[src/rtl/counter_pkg.sv]
// Shared types and default widths for the counter arbiter.
// State encoding is fixed so waveforms read the same across builds.
package counter_pkg;

  typedef enum logic [1:0] {
    IDLE  = 2'd0,
    CLEAR = 2'd1,
    RUN   = 2'd2,
    DONE  = 2'd3
  } state_e;

  localparam int CNT_W_DEF   = 5;
  localparam int PRESC_W_DEF = 32;

endpackage

[src/rtl/rr_arbiter.sv]
// Combinational round-robin pick: first requester after the last grant.
// Returns a one-hot grant, its index, and whether anything was picked.
module rr_arbiter #(
  parameter int NUM_REQ = 4,
  parameter int IDX_W   = $clog2(NUM_REQ)
) (
  input  logic [NUM_REQ-1:0] req,
  input  logic [IDX_W-1:0]   ptr,
  output logic [NUM_REQ-1:0] gnt,
  output logic [IDX_W-1:0]   idx,
  output logic               valid
);

  int cand;

  always_comb begin
    gnt   = '0;
    idx   = '0;
    valid = 1'b0;
    cand  = 0;
    for (int k = 1; k <= NUM_REQ; k++) begin
      cand = (int'(ptr) + k) % NUM_REQ;
      if (!valid && req[IDX_W'(cand)]) begin
        valid                = 1'b1;
        gnt[IDX_W'(cand)]    = 1'b1;
        idx                  = IDX_W'(cand);
      end
    end
  end

endmodule

[src/rtl/counter_arbiter.sv]
// Time-shares one prescaled counter among several requesters.
// Grants round-robin, clears and runs the counter, pulses done on match.
import counter_pkg::*;

module counter_arbiter #(
  parameter int NUM_REQ = 4,
  parameter int CNT_W   = CNT_W_DEF,
  parameter int PRESC_W = PRESC_W_DEF
) (
  input  logic                       clock,
  input  logic                       reset,
  input  logic [NUM_REQ-1:0]         req,
  input  logic [NUM_REQ*PRESC_W-1:0] req_prescaler,
  input  logic [NUM_REQ*CNT_W-1:0]   req_target,
  output logic [NUM_REQ-1:0]         gnt,
  output logic [NUM_REQ-1:0]         done,
  output logic                       busy,
  output logic                       cnt_reset,
  output logic [PRESC_W-1:0]         cnt_prescaler,
  input  logic [CNT_W-1:0]           cnt_value
);

  localparam int IDX_W = $clog2(NUM_REQ);

  state_e               state_q, state_d;
  logic [IDX_W-1:0]     idx_q, idx_d;
  logic [IDX_W-1:0]     ptr_q, ptr_d;
  logic [CNT_W-1:0]     target_q, target_d;
  logic [PRESC_W-1:0]   presc_q, presc_d;
  logic [NUM_REQ-1:0]   gnt_q, gnt_d;
  logic [NUM_REQ-1:0]   done_q, done_d;
  logic                 busy_q, busy_d;
  logic                 cnt_reset_q, cnt_reset_d;

  logic [NUM_REQ-1:0]   pick_gnt;
  logic [IDX_W-1:0]     pick_idx;
  logic                 pick_valid;

  rr_arbiter #(
    .NUM_REQ (NUM_REQ),
    .IDX_W   (IDX_W)
  ) u_rr (
    .req   (req),
    .ptr   (ptr_q),
    .gnt   (pick_gnt),
    .idx   (pick_idx),
    .valid (pick_valid)
  );

  always_comb begin
    state_d     = state_q;
    idx_d       = idx_q;
    ptr_d       = ptr_q;
    target_d    = target_q;
    presc_d     = presc_q;
    gnt_d       = gnt_q;
    done_d      = '0;
    busy_d      = busy_q;
    cnt_reset_d = cnt_reset_q;
    unique case (state_q)
      IDLE: begin
        gnt_d       = '0;
        busy_d      = 1'b0;
        cnt_reset_d = 1'b1;
        if (pick_valid) begin
          state_d  = CLEAR;
          idx_d    = pick_idx;
          gnt_d    = pick_gnt;
          busy_d   = 1'b1;
          presc_d  = req_prescaler[int'(pick_idx)*PRESC_W +: PRESC_W];
          target_d = req_target[int'(pick_idx)*CNT_W +: CNT_W];
        end
      end
      CLEAR: begin
        state_d     = RUN;
        cnt_reset_d = 1'b0;
      end
      RUN: begin
        // A match in the same cycle as a withdraw still completes.
        if (cnt_value == target_q) begin
          state_d       = DONE;
          done_d[idx_q] = 1'b1;
          cnt_reset_d   = 1'b1;
        end else if (!req[idx_q]) begin
          state_d     = IDLE;
          gnt_d       = '0;
          busy_d      = 1'b0;
          cnt_reset_d = 1'b1;
        end
      end
      DONE: begin
        state_d = IDLE;
        gnt_d   = '0;
        busy_d  = 1'b0;
        ptr_d   = idx_q;
      end
      default: state_d = IDLE;
    endcase
  end

  always_ff @(posedge clock or negedge reset) begin
    if (!reset) begin
      state_q     <= IDLE;
      idx_q       <= '0;
      ptr_q       <= IDX_W'(NUM_REQ - 1);
      target_q    <= '0;
      presc_q     <= '0;
      gnt_q       <= '0;
      done_q      <= '0;
      busy_q      <= 1'b0;
      cnt_reset_q <= 1'b1;
    end else begin
      state_q     <= state_d;
      idx_q       <= idx_d;
      ptr_q       <= ptr_d;
      target_q    <= target_d;
      presc_q     <= presc_d;
      gnt_q       <= gnt_d;
      done_q      <= done_d;
      busy_q      <= busy_d;
      cnt_reset_q <= cnt_reset_d;
    end
  end

  assign gnt           = gnt_q;
  assign done          = done_q;
  assign busy          = busy_q;
  assign cnt_reset     = cnt_reset_q;
  assign cnt_prescaler = presc_q;

endmodule

[config.mk]
export PLATFORM = asap7
export DESIGN_NAME = counter_arbiter
export DESIGN_NICKNAME = d
export VERILOG_FILES = /design/src/rtl/counter_pkg.sv /design/src/rtl/rr_arbiter.sv /design/src/rtl/counter_arbiter.sv
export SDC_FILE = /design/constraint.sdc
export NUM_CORES = 1
export LEC_CHECK = 0
export ABC_CLOCK_PERIOD_IN_PS = 306
export BUFFER_PORTS_ARGS = -buffer_cell BUFx2_ASAP7_75t_R
export CAP_MARGIN = 20
export CORE_UTILIZATION = 35
export CORNER = TC
export CTS_BUF_LIST = BUFx16f_ASAP7_75t_R
export CTS_CLUSTER_DIAMETER = 25
export DETAILED_ROUTE_END_ITERATION = 7
export GPL_ROUTABILITY_DRIVEN = 0
export HOLD_SLACK_MARGIN = 10.0
export SYNTH_ARGS = -nofsm -noshare
export SYNTH_HDL_FRONTEND = slang
export SYNTH_SLANG_ARGS = --single-unit
[constraint.sdc]
# times in ps, capacitances in fF
create_clock -name clock -period 306 [get_ports clock]
set_input_delay 45.9 -clock clock [delete_from_list [all_inputs] [get_ports clock]]
set_output_delay 45.9 -clock clock [all_outputs]
set_load 0.5 [all_outputs]
==> impl_metrics.tcl, run 1 <==
set metrics [dict create \
    grt_setup_unrepaired "no" \
    worst_slew_pin_slew_ps 136 \
    fin_tns_setup_ps 0 \
    clockRootBuffer "BUFx16f" \
    drc_errors 0 \
    nFillCells 911 \
    slew_headroom_pct 57.5 \
    synthTopCellsByCount "81 x AO21x1, 76 x AND4x1, 51 x DFFASRHQNx1, 48 x INVx1, 45 x AND3x1" \
    ys_ff_latch 51 \
    startpoint "ptr_q[0]" \
    worst_clock_skew_ps 2.57 \
    cts_sinks 51 \
    cts_tree "done" \
    min_path_type "in2async" \
    grt_max_degree 45 \
    via_per_inst 7.13 \
    dp_hpwl_um 1300 \
    io_buffer_count 198 \
    io_pins 201 \
    grt_pass1_wl_um 2610 \
    drtIter0Drc 98 \
    synth.most_common_cell "AO21x1" \
    regToRegStartpoint "ptr_q[0]" \
    cts_max_path_buffers 2 \
    final_util_pct 47.0 \
    dpl.cell_count 766 \
    routedWlPerCell_um 2.22 \
    h-tree-depth 2 \
    p_leak_nw 54.1 \
    end_kind "flip-flop" \
    max-vdd-ir-drop_v 0.00590 \
    fmax_ghz 3.34 \
    core-area_sq_um 162 \
    grt_pass1_vias 5248 \
    nets 840 \
    yosys_warnings 1 \
    wl_um 1720 \
    numCtsBuffers 5 \
    final.min_clock_period_ps 300 \
    p_sw_mw 0.549 \
    path_max_fanout 42 \
    cap_violations 0 \
    period_share_pct 98.0 \
    vias 5532 \
    critPathLaunchType "flip-flop" \
    status "finished, final reports clean" \
    ys_seq_area_share_pct 33.6 \
    clkPwrFrac_pct 13.3 \
    die_h_um 14.8 \
    insertion_delay_ps 42 \
    syn2layout_area_growth_pct 32.3 \
    worstSetupPathType "reg2reg" \
    hold_viol 0 \
    yosysTopAreaCell "DFFASRHQNx1" \
    async_flop_share_pct 100 \
    seqPwrFrac_pct 25.1 \
    synth_cells 459 \
    synth_cell_type_count 34 \
    instances_no_fill 776 \
    die_w_um 14.8 \
    path_clk_slew_ps 12 \
    internal-power_mw 0.888 \
    cp.arrival_ps 323 \
    p_sw_share_pct 38.2 \
    first_pass_iters 4 \
    grt.total_usage_pct 9.44 \
    synth_area_leaders "DFFASRHQNx1 34%, AND4x1 13%, AO21x1 12%, AO221x1 9.4%, AND3x1 6.9%" \
    synth_area_sq_um 57.5 \
    drive_gt1_share_pct 38.7 \
    overflow 0 \
    power.density_nw_per_um2 18900 \
    die_area_sq_um 219 \
    finalMaxSlewViolations 0 \
    ys.flop_type "DFFASRHQNx1" \
    syn_area_per_cell_sq_um 0.125 \
    row_count 47 \
    antenna_cells 0 \
    finalSetupViolCount 0 \
    comb_power_share_pct 61.6 \
    synth_top_area_share_pct 33.6 \
    ant_nets 0 \
    initial_core_util_pct 35.5 \
    required_ps 329 \
]
[cell usage in the layout (no fill, tap or decap), drive strengths merged, types with 3 or more instances in the layout]
master     netlist  routed
AND2            18      18
AND3            45      45
AND4            76      76
AO21            81      81
AO221           38      38
AOI21            3       3
BUF             58     227
DFFASRHQN       51      51
INV             48      51
NAND2            4       4
NOR2             9       9
OA21             4       4
OR2              4       4
OR3              3       3
TIEHI            1      51
[critical path: stages, from the launching register on]
cell	delay, ps
DFFASRHQNx1	75
AO22x1	38
NAND2x1	26
BUFx6f	37
AND4x1	41
AO21x1	17
AO221x1	28
[per-stage QoR]
| step | setup WS (ps) | instance area, sq um | hold WS [ps] | power, mW |
|---|---|---|---|---|
| after global routing | 0.644 | 76.0 | 22.7 | 1.50 |
| after global placement | 12.8 | 74.1 | 68.8 | 1.24 |
| after CTS | 4.64 | 75.8 | 22.2 | 1.44 |
| after detailed placement | 5.68 | 74.1 | 69.7 | 1.25 |
| after floorplan | 18.6 | 59.7 | 19.2 | 1.10 |
| final | 6.17 | 76.0 | 20.7 | 1.44 |
[per-layer routing]
metal	up-vias	track usage [%]	wire length (um)
M7	-	0	0
M6	0	0	0
M5	0	2.81	92
M4	105	5.29	259
M3	448	18.6	794
M2	2895	19.6	576
M1	2084	-	-
[worst paths after layout]
path                       depth (start not counted)  slack [ps]               end
max                                                6           6  cnt_prescaler[6]
min                                                1          21            gnt[0]
max reg2reg                                        6           6  cnt_prescaler[6]
min reg2reg                                        2          69            gnt[1]
max in group asynchronous                          2         177  cnt_prescaler[3]
min in group clock                                 2          42            gnt[1]
[flip-flops by register name, summed over array words and instances, names as in the netlist]
name and flops:
ptr_q 2, cnt_reset 1, busy 1, gnt 2, state_q 2, idx_q 2
target_q 5, cnt_prescaler 32, done 4
[cells by family (layout without fill, tap and decap cells)]
logic type	Yosys count	count (layout)	share of synthesized area (%)
compound gates	135	135	25.5
xor+xnor	3	3	0.837
buf+inv	106	278	12.8
flops	51	51	33.6
other cells	2	53	0.152
simple gates	162	162	27.1
[layout make-up]
cell class / count / area (sq um) / area share, %
flip-flops and latches: 51 / 19.3 / 25.4
clock buffers: 5 / 1.60 / 2.11
tie cells: 53 / 2.32 / 3.05
clock inverters: 3 / 0.160 / 0.211
multi-input cells: 300 / 30.7 / 40.4
inverters: 48 / 2.10 / 2.76
repair buffers: 222 / 17.1 / 22.4
well taps: 94 / 2.74 / 3.61
[power groups by stage]
stage | logic (mW) | clock network, mW | registers, mW
final | 0.886 | 0.191 | 0.361
after global routing | 0.931 | 0.199 | 0.366
after CTS | 0.882 | 0.192 | 0.363
after detailed placement | 0.880 | 0 | 0.366
after global placement | 0.872 | 0 | 0.365
after floorplan | 0.740 | 0 | 0.355
[repair_timing]
item	CTS	global route
endpoints found under the hold margin	0	0
setup buffers	0	2
setup endpoints to repair	0	20
gates resized for setup	0	0
hold buffers	0	0
No activity file was read; power rests on OpenSTA's default activity.
==> run 2: changes to the inputs <==
--- a/config.mk
+++ b/config.mk
@@ -5,7 +5,7 @@
 export SDC_FILE = /design/constraint.sdc
 export NUM_CORES = 1
 export LEC_CHECK = 0
-export ABC_CLOCK_PERIOD_IN_PS = 306
+export ABC_CLOCK_PERIOD_IN_PS = 365
 export BUFFER_PORTS_ARGS = -buffer_cell BUFx2_ASAP7_75t_R
 export CAP_MARGIN = 20
 export CORE_UTILIZATION = 35
@@ -14,7 +14,9 @@
 export CTS_CLUSTER_DIAMETER = 25
 export DETAILED_ROUTE_END_ITERATION = 7
 export GPL_ROUTABILITY_DRIVEN = 0
+export GPL_TIMING_DRIVEN = 0
 export HOLD_SLACK_MARGIN = 10.0
+export PLACE_DENSITY_LB_ADDON = 0.2
 export SYNTH_ARGS = -nofsm -noshare
 export SYNTH_HDL_FRONTEND = slang
 export SYNTH_SLANG_ARGS = --single-unit
==> constraint.sdc (replaced) <==
# times in ps, capacitances in fF
create_clock -name clock -period 365 [get_ports clock]
set_input_delay 54.75 -clock clock [delete_from_list [all_inputs] [get_ports clock]]
set_output_delay 54.75 -clock clock [all_outputs]
set_load 0.5 [all_outputs]
==> run 2 against run 1 <==
  * Power shrank 13%
  * Sequential power shrank 17%
  * Count of clock-buffer cells in the layout is the same
  * Critical path depth grew 1
  * Final cell count grew 3.7%
  * Design area grew 3.1%
  * Worst hold slack gained 18 ps
  * Fmax shrank 7.5%
  * Non-clock buffer count grew 31
  * Via count grew 1.8%
  * Sequential cell count is the same
  * Global-route usage grew 0.47 points
==> impl_metrics.tcl, run 2 (synthesis gave the netlist of run 1 again) <==
set metrics [dict create \
    p_leak_nw 57.0 \
    dpl.cell_count 799 \
    io_buffer_count 195 \
    largest_register_ffs 32 \
    cts_tree "done" \
    core-area_sq_um 162 \
    dp_hpwl_um 1420 \
    worst_clock_skew_ps 2.94 \
    startpoint "ptr_q[0]" \
    p_sw_share_pct 38.1 \
    fmax_ghz 3.08 \
    clkPwrFrac_pct 12.7 \
    cts_setup_buffers 0 \
    whs_ps 38.5 \
    cp.arrival_ps 347 \
    io_pins 201 \
    power.density_nw_per_um2 16000 \
    slew_headroom_pct 10.1 \
    min_path_type "in2reg" \
    syn2layout_area_growth_pct 36.3 \
    cts_resized 0 \
    internal-power_mw 0.777 \
    path_max_fanout 10 \
    overflow 0 \
    end_kind "flip-flop" \
    numCtsBuffers 5 \
    dpl_cell_area_sq_um 76.6 \
    path_clk_slew_ps 12 \
    row_count 47 \
    final_util_pct 48.4 \
    hold_viol 0 \
    die_h_um 14.8 \
    first_pass_iters 4 \
    instances_no_fill 805 \
    clockRootBuffer "BUFx16f" \
    drtIter0Drc 162 \
    cts_sinks 51 \
    grt_pass1_vias 5569 \
    period_share_pct 88.8 \
    worstSetupPathType "reg2reg" \
    critPathLaunchType "flip-flop" \
    antenna_cells 0 \
    insertion_delay_ps 42 \
    initial_core_util_pct 35.5 \
    drive_gt1_share_pct 41.4 \
    final.min_clock_period_ps 324 \
    required_ps 388 \
    ant_nets 0 \
    die_area_sq_um 219 \
    final_cell_mix "234 x BUFx2, 81 x AO21x1, 76 x AND4x1, 51 x DFFASRHQNx1, 51 x TIEHIx1" \
    comb_power_share_pct 63.4 \
    finalMaxSlewViolations 0 \
    worst_slew_pin_slew_ps 288 \
    grt.total_usage_pct 9.91 \
    grt_setup_unrepaired "no" \
    status "finished, final reports clean" \
    cap_violations 0 \
    via_per_inst 7.00 \
    wl_um 1810 \
    nets 871 \
    max-vdd-ir-drop_v 0.00421 \
    grt_max_degree 52 \
    regToRegStartpoint "ptr_q[0]" \
    fin_tns_setup_ps 0 \
    die_w_um 14.8 \
    min-delay-start "req[1]" \
    cts_max_path_buffers 2 \
    p_sw_mw 0.479 \
    layout.cells.most_common "BUFx2" \
    vias 5634 \
    h-tree-depth 2 \
    stdcell_area_sq_um 78.3 \
    cts_hold_buf 0 \
    grt_pass1_wl_um 2710 \
    finalSetupViolCount 0 \
    drc_errors 0 \
    routedWlPerCell_um 2.25 \
    seqPwrFrac_pct 23.9 \
]
-- run 2: cell types whose count changed in the layout (fill, tap and decap cells not counted) --
| cell | previous run | this run |
|---|---|---|
| INVx2 | 2 | 0 |
| BUFx12f | 0 | 3 |
| BUFx3 | 16 | 12 |
| BUFx6f | 7 | 4 |
| INVx4 | 0 | 1 |
| INVx1 | 49 | 48 |
| BUFx10 | 1 | 0 |
| BUFx2 | 198 | 234 |
-- run 2: path summary, 6_finish.rpt --
kind	depth (start not counted)	end	slack [ps]
setup / recovery	7	cnt_prescaler[21]	41
max in group asynchronous	1	cnt_reset	181
setup reg to reg	7	cnt_prescaler[21]	41
min in group asynchronous	1	cnt_prescaler[13]	43
hold reg to reg	2	gnt[1]	69
hold / removal	2	gnt[1]	39
-- run 2: per-stage QoR --
step / power, mW / setup slack (ps)
final: 1.26 / 40.8
after global placement: 1.09 / 39.8
after floorplan: 0.918 / 77.6
after detailed placement: 1.10 / 38.1
after global routing: 1.31 / 27.0
after CTS: 1.26 / 38.6
-- run 2: final cells by class --
type	instances	area, sq um
buffer	58	5.26
tap	94	2.74
inverter	48	2.10
sequential	51	19.3
tie	53	2.32
timing repair buffer	195	14.2
clock buffer	5	1.60
fill	883	83.4
clock inverter	1	0.0875
multi-input combinational	300	30.7
-- run 2: critical path, cell delays in order (launching register included) --
cell and delay, ps:
DFFASRHQNx1 81, AND2x2 34, AO221x2 45, BUFx6f 28, NOR2x1 13, BUFx2 34
BUFx3 34, AO221x1 32
-- run 2: routing by layer --
layer / share of wire (%) / routed length [um] / global-route usage (%) / up-vias
M7: 0 / 0 / 0 / -
M6: 0 / 0 / 0 / 0
M1: - / - / - / 2144
M3: 43 / 786 / 18.6 / 455
M2: 36 / 653 / 21.7 / 2921
M4: 13 / 238 / 4.10 / 114
M5: 7.2 / 130 / 4.48 / 0
-- run 2: power by group through the flow --
stage	logic, mW	clock network [mW]	registers [mW]
finish	0.796	0.159	0.301
detailed placement	0.797	0	0.304
floorplan	0.621	0	0.298
global placement	0.790	0	0.303
global route	0.837	0.166	0.305
CTS	0.800	0.161	0.301
==> run 3: changes to the inputs <==
--- a/config.mk
+++ b/config.mk
@@ -19,4 +19,6 @@
 export PLACE_DENSITY_LB_ADDON = 0.2
 export SYNTH_ARGS = -nofsm -noshare
 export SYNTH_HDL_FRONTEND = slang
+export SYNTH_HIERARCHICAL = 1
+export SYNTH_MINIMUM_KEEP_SIZE = 0
 export SYNTH_SLANG_ARGS = --single-unit
==> run 3 against run 2 <==
  * Clock power increased by 3%
  * Worst hold slack improved by 15 ps
  * Final cell count up 2.1%
  * Die area rose by 0.91%
  * Global-route usage down 0.82 points
  * Non-clock buffer count shrank 18
  * Critical path depth grew 4
  * Sequential power grew 9.3%
  * Power rose by 4.0%
  * Sequential cell count up 2
  * Setup slack worse by 14 ps
  * Area after synthesis grew 1.0%
  * Critical endpoint is now cnt_prescaler[25]
  * Largest power group unchanged
  * Highest routed layer unchanged
==> impl_metrics.tcl, run 3 <==
set metrics [dict create \
    min_path_type "in2reg" \
    path_clk_slew_ps 14 \
    end_kind "flip-flop" \
    clockRootBuffer "BUFx16f" \
    synth.most_common_cell "INVx1" \
    cts_resized 0 \
    die_w_um 14.9 \
    required_ps 387 \
    grt_pass1_vias 5349 \
    crit_chain "INVx1, BUFx6f, NAND2x1, AO22x1, AO221x2, BUFx12f, BUFx12f, BUFx6f, OA211x2, OR3x1, OAI21x1" \
    nFillCells 939 \
    core-area_sq_um 163 \
    grt_setup_unrepaired "no" \
    insertion_delay_ps 42 \
    grt_max_degree 54 \
    cp_slowest_cell "DFFASRHQNx1" \
    routedWlPerCell_um 2.01 \
    yosys_warnings 33 \
    regArea_sq_um 20.1 \
    finalSetupViolCount 0 \
    multi_input_area_sq_um 29.9 \
    die_area_sq_um 221 \
    row_count 47 \
    cap_violations 0 \
    internal-power_mw 0.805 \
    first_pass_iters 4 \
    synth_top_area_share_pct 34.6 \
    instances_no_fill 822 \
    seqPwrFrac_pct 25.2 \
    grt.total_usage_pct 9.09 \
    cts_setup_buffers 0 \
    clkPwrFrac_pct 12.4 \
    syn_area_per_cell_sq_um 0.124 \
    power.density_nw_per_um2 16400 \
    synth_cell_type_count 36 \
    nets 886 \
    synth_area_sq_um 58.1 \
    dpl.cell_count 814 \
    finalMaxSlewViolations 0 \
    worstSetupPathType "reg2reg" \
    antenna_cells 0 \
    wl_um 1650 \
    status "finished, final reports clean" \
    drtIter0Drc 136 \
    largest_register_ffs 32 \
    cts_max_path_buffers 2 \
    ys.flop_type "DFFASRHQNx1" \
    cts_hold_buf 0 \
    critPathBufInv 5 \
    path_delay_family "compound AO/OA/AOI/OAI gates" \
    drive_gt1_share_pct 47.0 \
    overflow 0 \
    yosysTopAreaCell "DFFASRHQNx1" \
    cts_tree "done" \
    synth_area_leaders "DFFASRHQNx1 35%, AO21x1 8.4%, AND2x2 7.5%, INVx1 6.3%, OA211x2 6.0%" \
    io_pins 201 \
    comb_power_share_pct 62.4 \
    worst_clock_skew_ps 2.50 \
    route.m3.wl_um 732 \
    p_sw_mw 0.501 \
    dp_hpwl_um 1350 \
    wl_m4_um 184 \
    ys_ff_latch 53 \
    ant_nets 0 \
    drc_errors 0 \
    syn2layout_area_growth_pct 36.9 \
    critPathMaxStageDelay_ps 54 \
    path_max_fanout 10 \
    hold_viol 0 \
    drt-m2-wl_um 596 \
    synth_cells 467 \
    via_per_inst 6.33 \
    numCtsBuffers 5 \
    synthTopCellsByCount "84 x INVx1, 56 x AO21x1, 53 x DFFASRHQNx1, 50 x AND2x2, 38 x NAND2x1" \
    fin_tns_setup_ps 0 \
    grt_pass1_wl_um 2560 \
    p_leak_nw 57.2 \
    layout.cells.most_common "BUFx2" \
    initial_core_util_pct 35.6 \
    die_h_um 14.9 \
    vias 5200 \
    p_sw_share_pct 38.4 \
    cts_sinks 53 \
    period_share_pct 92.7 \
    slew_headroom_pct 21.2 \
    async_flop_share_pct 100 \
    cp.arrival_ps 360 \
    max-vdd-ir-drop_v 0.00511 \
    final_cell_mix "214 x BUFx2, 85 x INVx1, 56 x AO21x1, 53 x DFFASRHQNx1, 53 x TIEHIx1" \
    ys_seq_area_share_pct 34.6 \
    fmax_ghz 2.95 \
    critPathLaunchType "flip-flop" \
    h-tree-depth 2 \
    final.min_clock_period_ps 338 \
    worst_slew_pin_slew_ps 252 \
    report.power.total_mw 1.31 \
    io_buffer_count 200 \
]
==> run 3: cell count changes in the layout (fill, tap and decap cells not counted), sizes merged, moves of 14 or more <==
cell   delta
BUF      -18
OA211    +28
NAND2    +34
INV      +40
OAI21    +14
AND4     -76
AO21     -24
AND2     +33
AO221    -14
==> run 3: cell families after synthesis <==
| logic type | Yosys count | synth area share [%] |
|---|---|---|
| compound gates | 142 | 27.7 |
| xor+xnor | 5 | 1.48 |
| buf+inv | 121 | 13.7 |
| flops | 53 | 34.6 |
| other cells | 2 | 0.151 |
| simple gates | 144 | 22.3 |
==> run 3: power groups by stage <==
stage | combinational (mW) | clock, mW | sequential (mW)
after global placement | 0.813 | 0 | 0.331
final | 0.815 | 0.163 | 0.329
after global routing | 0.862 | 0.170 | 0.333
after detailed placement | 0.821 | 0 | 0.332
after floorplan | 0.635 | 0 | 0.326
after CTS | 0.822 | 0.165 | 0.330
==> run 3: path summary, 6_finish.rpt <==
path | from | to | slack, ps | cells after the start
min in group asynchronous | reset | gnt[2] | 56 | 1
hold reg to reg | cnt_prescaler[29] | cnt_prescaler[29] | 56 | 1
hold / removal | req_prescaler[21] | cnt_prescaler[21] | 54 | 3
max in group asynchronous | reset | ptr_q[1] | 207 | 1
setup / recovery | ptr_q[1] | cnt_prescaler[25] | 27 | 11
setup reg to reg | ptr_q[1] | cnt_prescaler[25] | 27 | 11
==> run 3: area by class of cell <==
| cell class | count | area share, % |
|---|---|---|
| multi-input combinational | 291 | 37.6 |
| sequential | 53 | 25.3 |
| timing repair buffer | 200 | 18.3 |
| buffer | 35 | 5.25 |
| inverter | 86 | 4.79 |
| tap | 94 | 3.45 |
| tie | 55 | 3.03 |
| clock buffer | 5 | 2.02 |
| clock inverter | 3 | 0.220 |
==> run 3: worst reg2reg max path, delay by kind of cell (launching register included) <==
kind / cells / stage delay [ps]
and+or+nand+nor: 2 / 43
DFF: 1 / 54
AOI/OAI and AO/OA: 4 / 111
buffers and inverters: 5 / 110
==> run 3: metrics by stage <==
step | hold WS [ps] | worst slack (ps) | area (sq um) | utilization, %
final | 53.8 | 26.6 | 79.5 | 48.7
after global routing | 53.5 | 14.0 | 79.5 | 48.7
after CTS | 53.8 | 26.9 | 79.5 | 48.7
after detailed placement | 56.6 | 21.5 | 77.7 | 47.6
after global placement | 56.6 | 24.0 | 77.7 | 47.6
after floorplan | 28.1 | 40.8 | 60.4 | -
==> run 3: metal layers <==
layer,share of wire [%],vias to the layer above,track usage (%)
M1,-,2028,-
M5,8.5,0,4.75
M6,0,0,0
M2,36,2655,18.5
M3,44,382,17.0
M7,0,-,0
M4,11,135,4.53
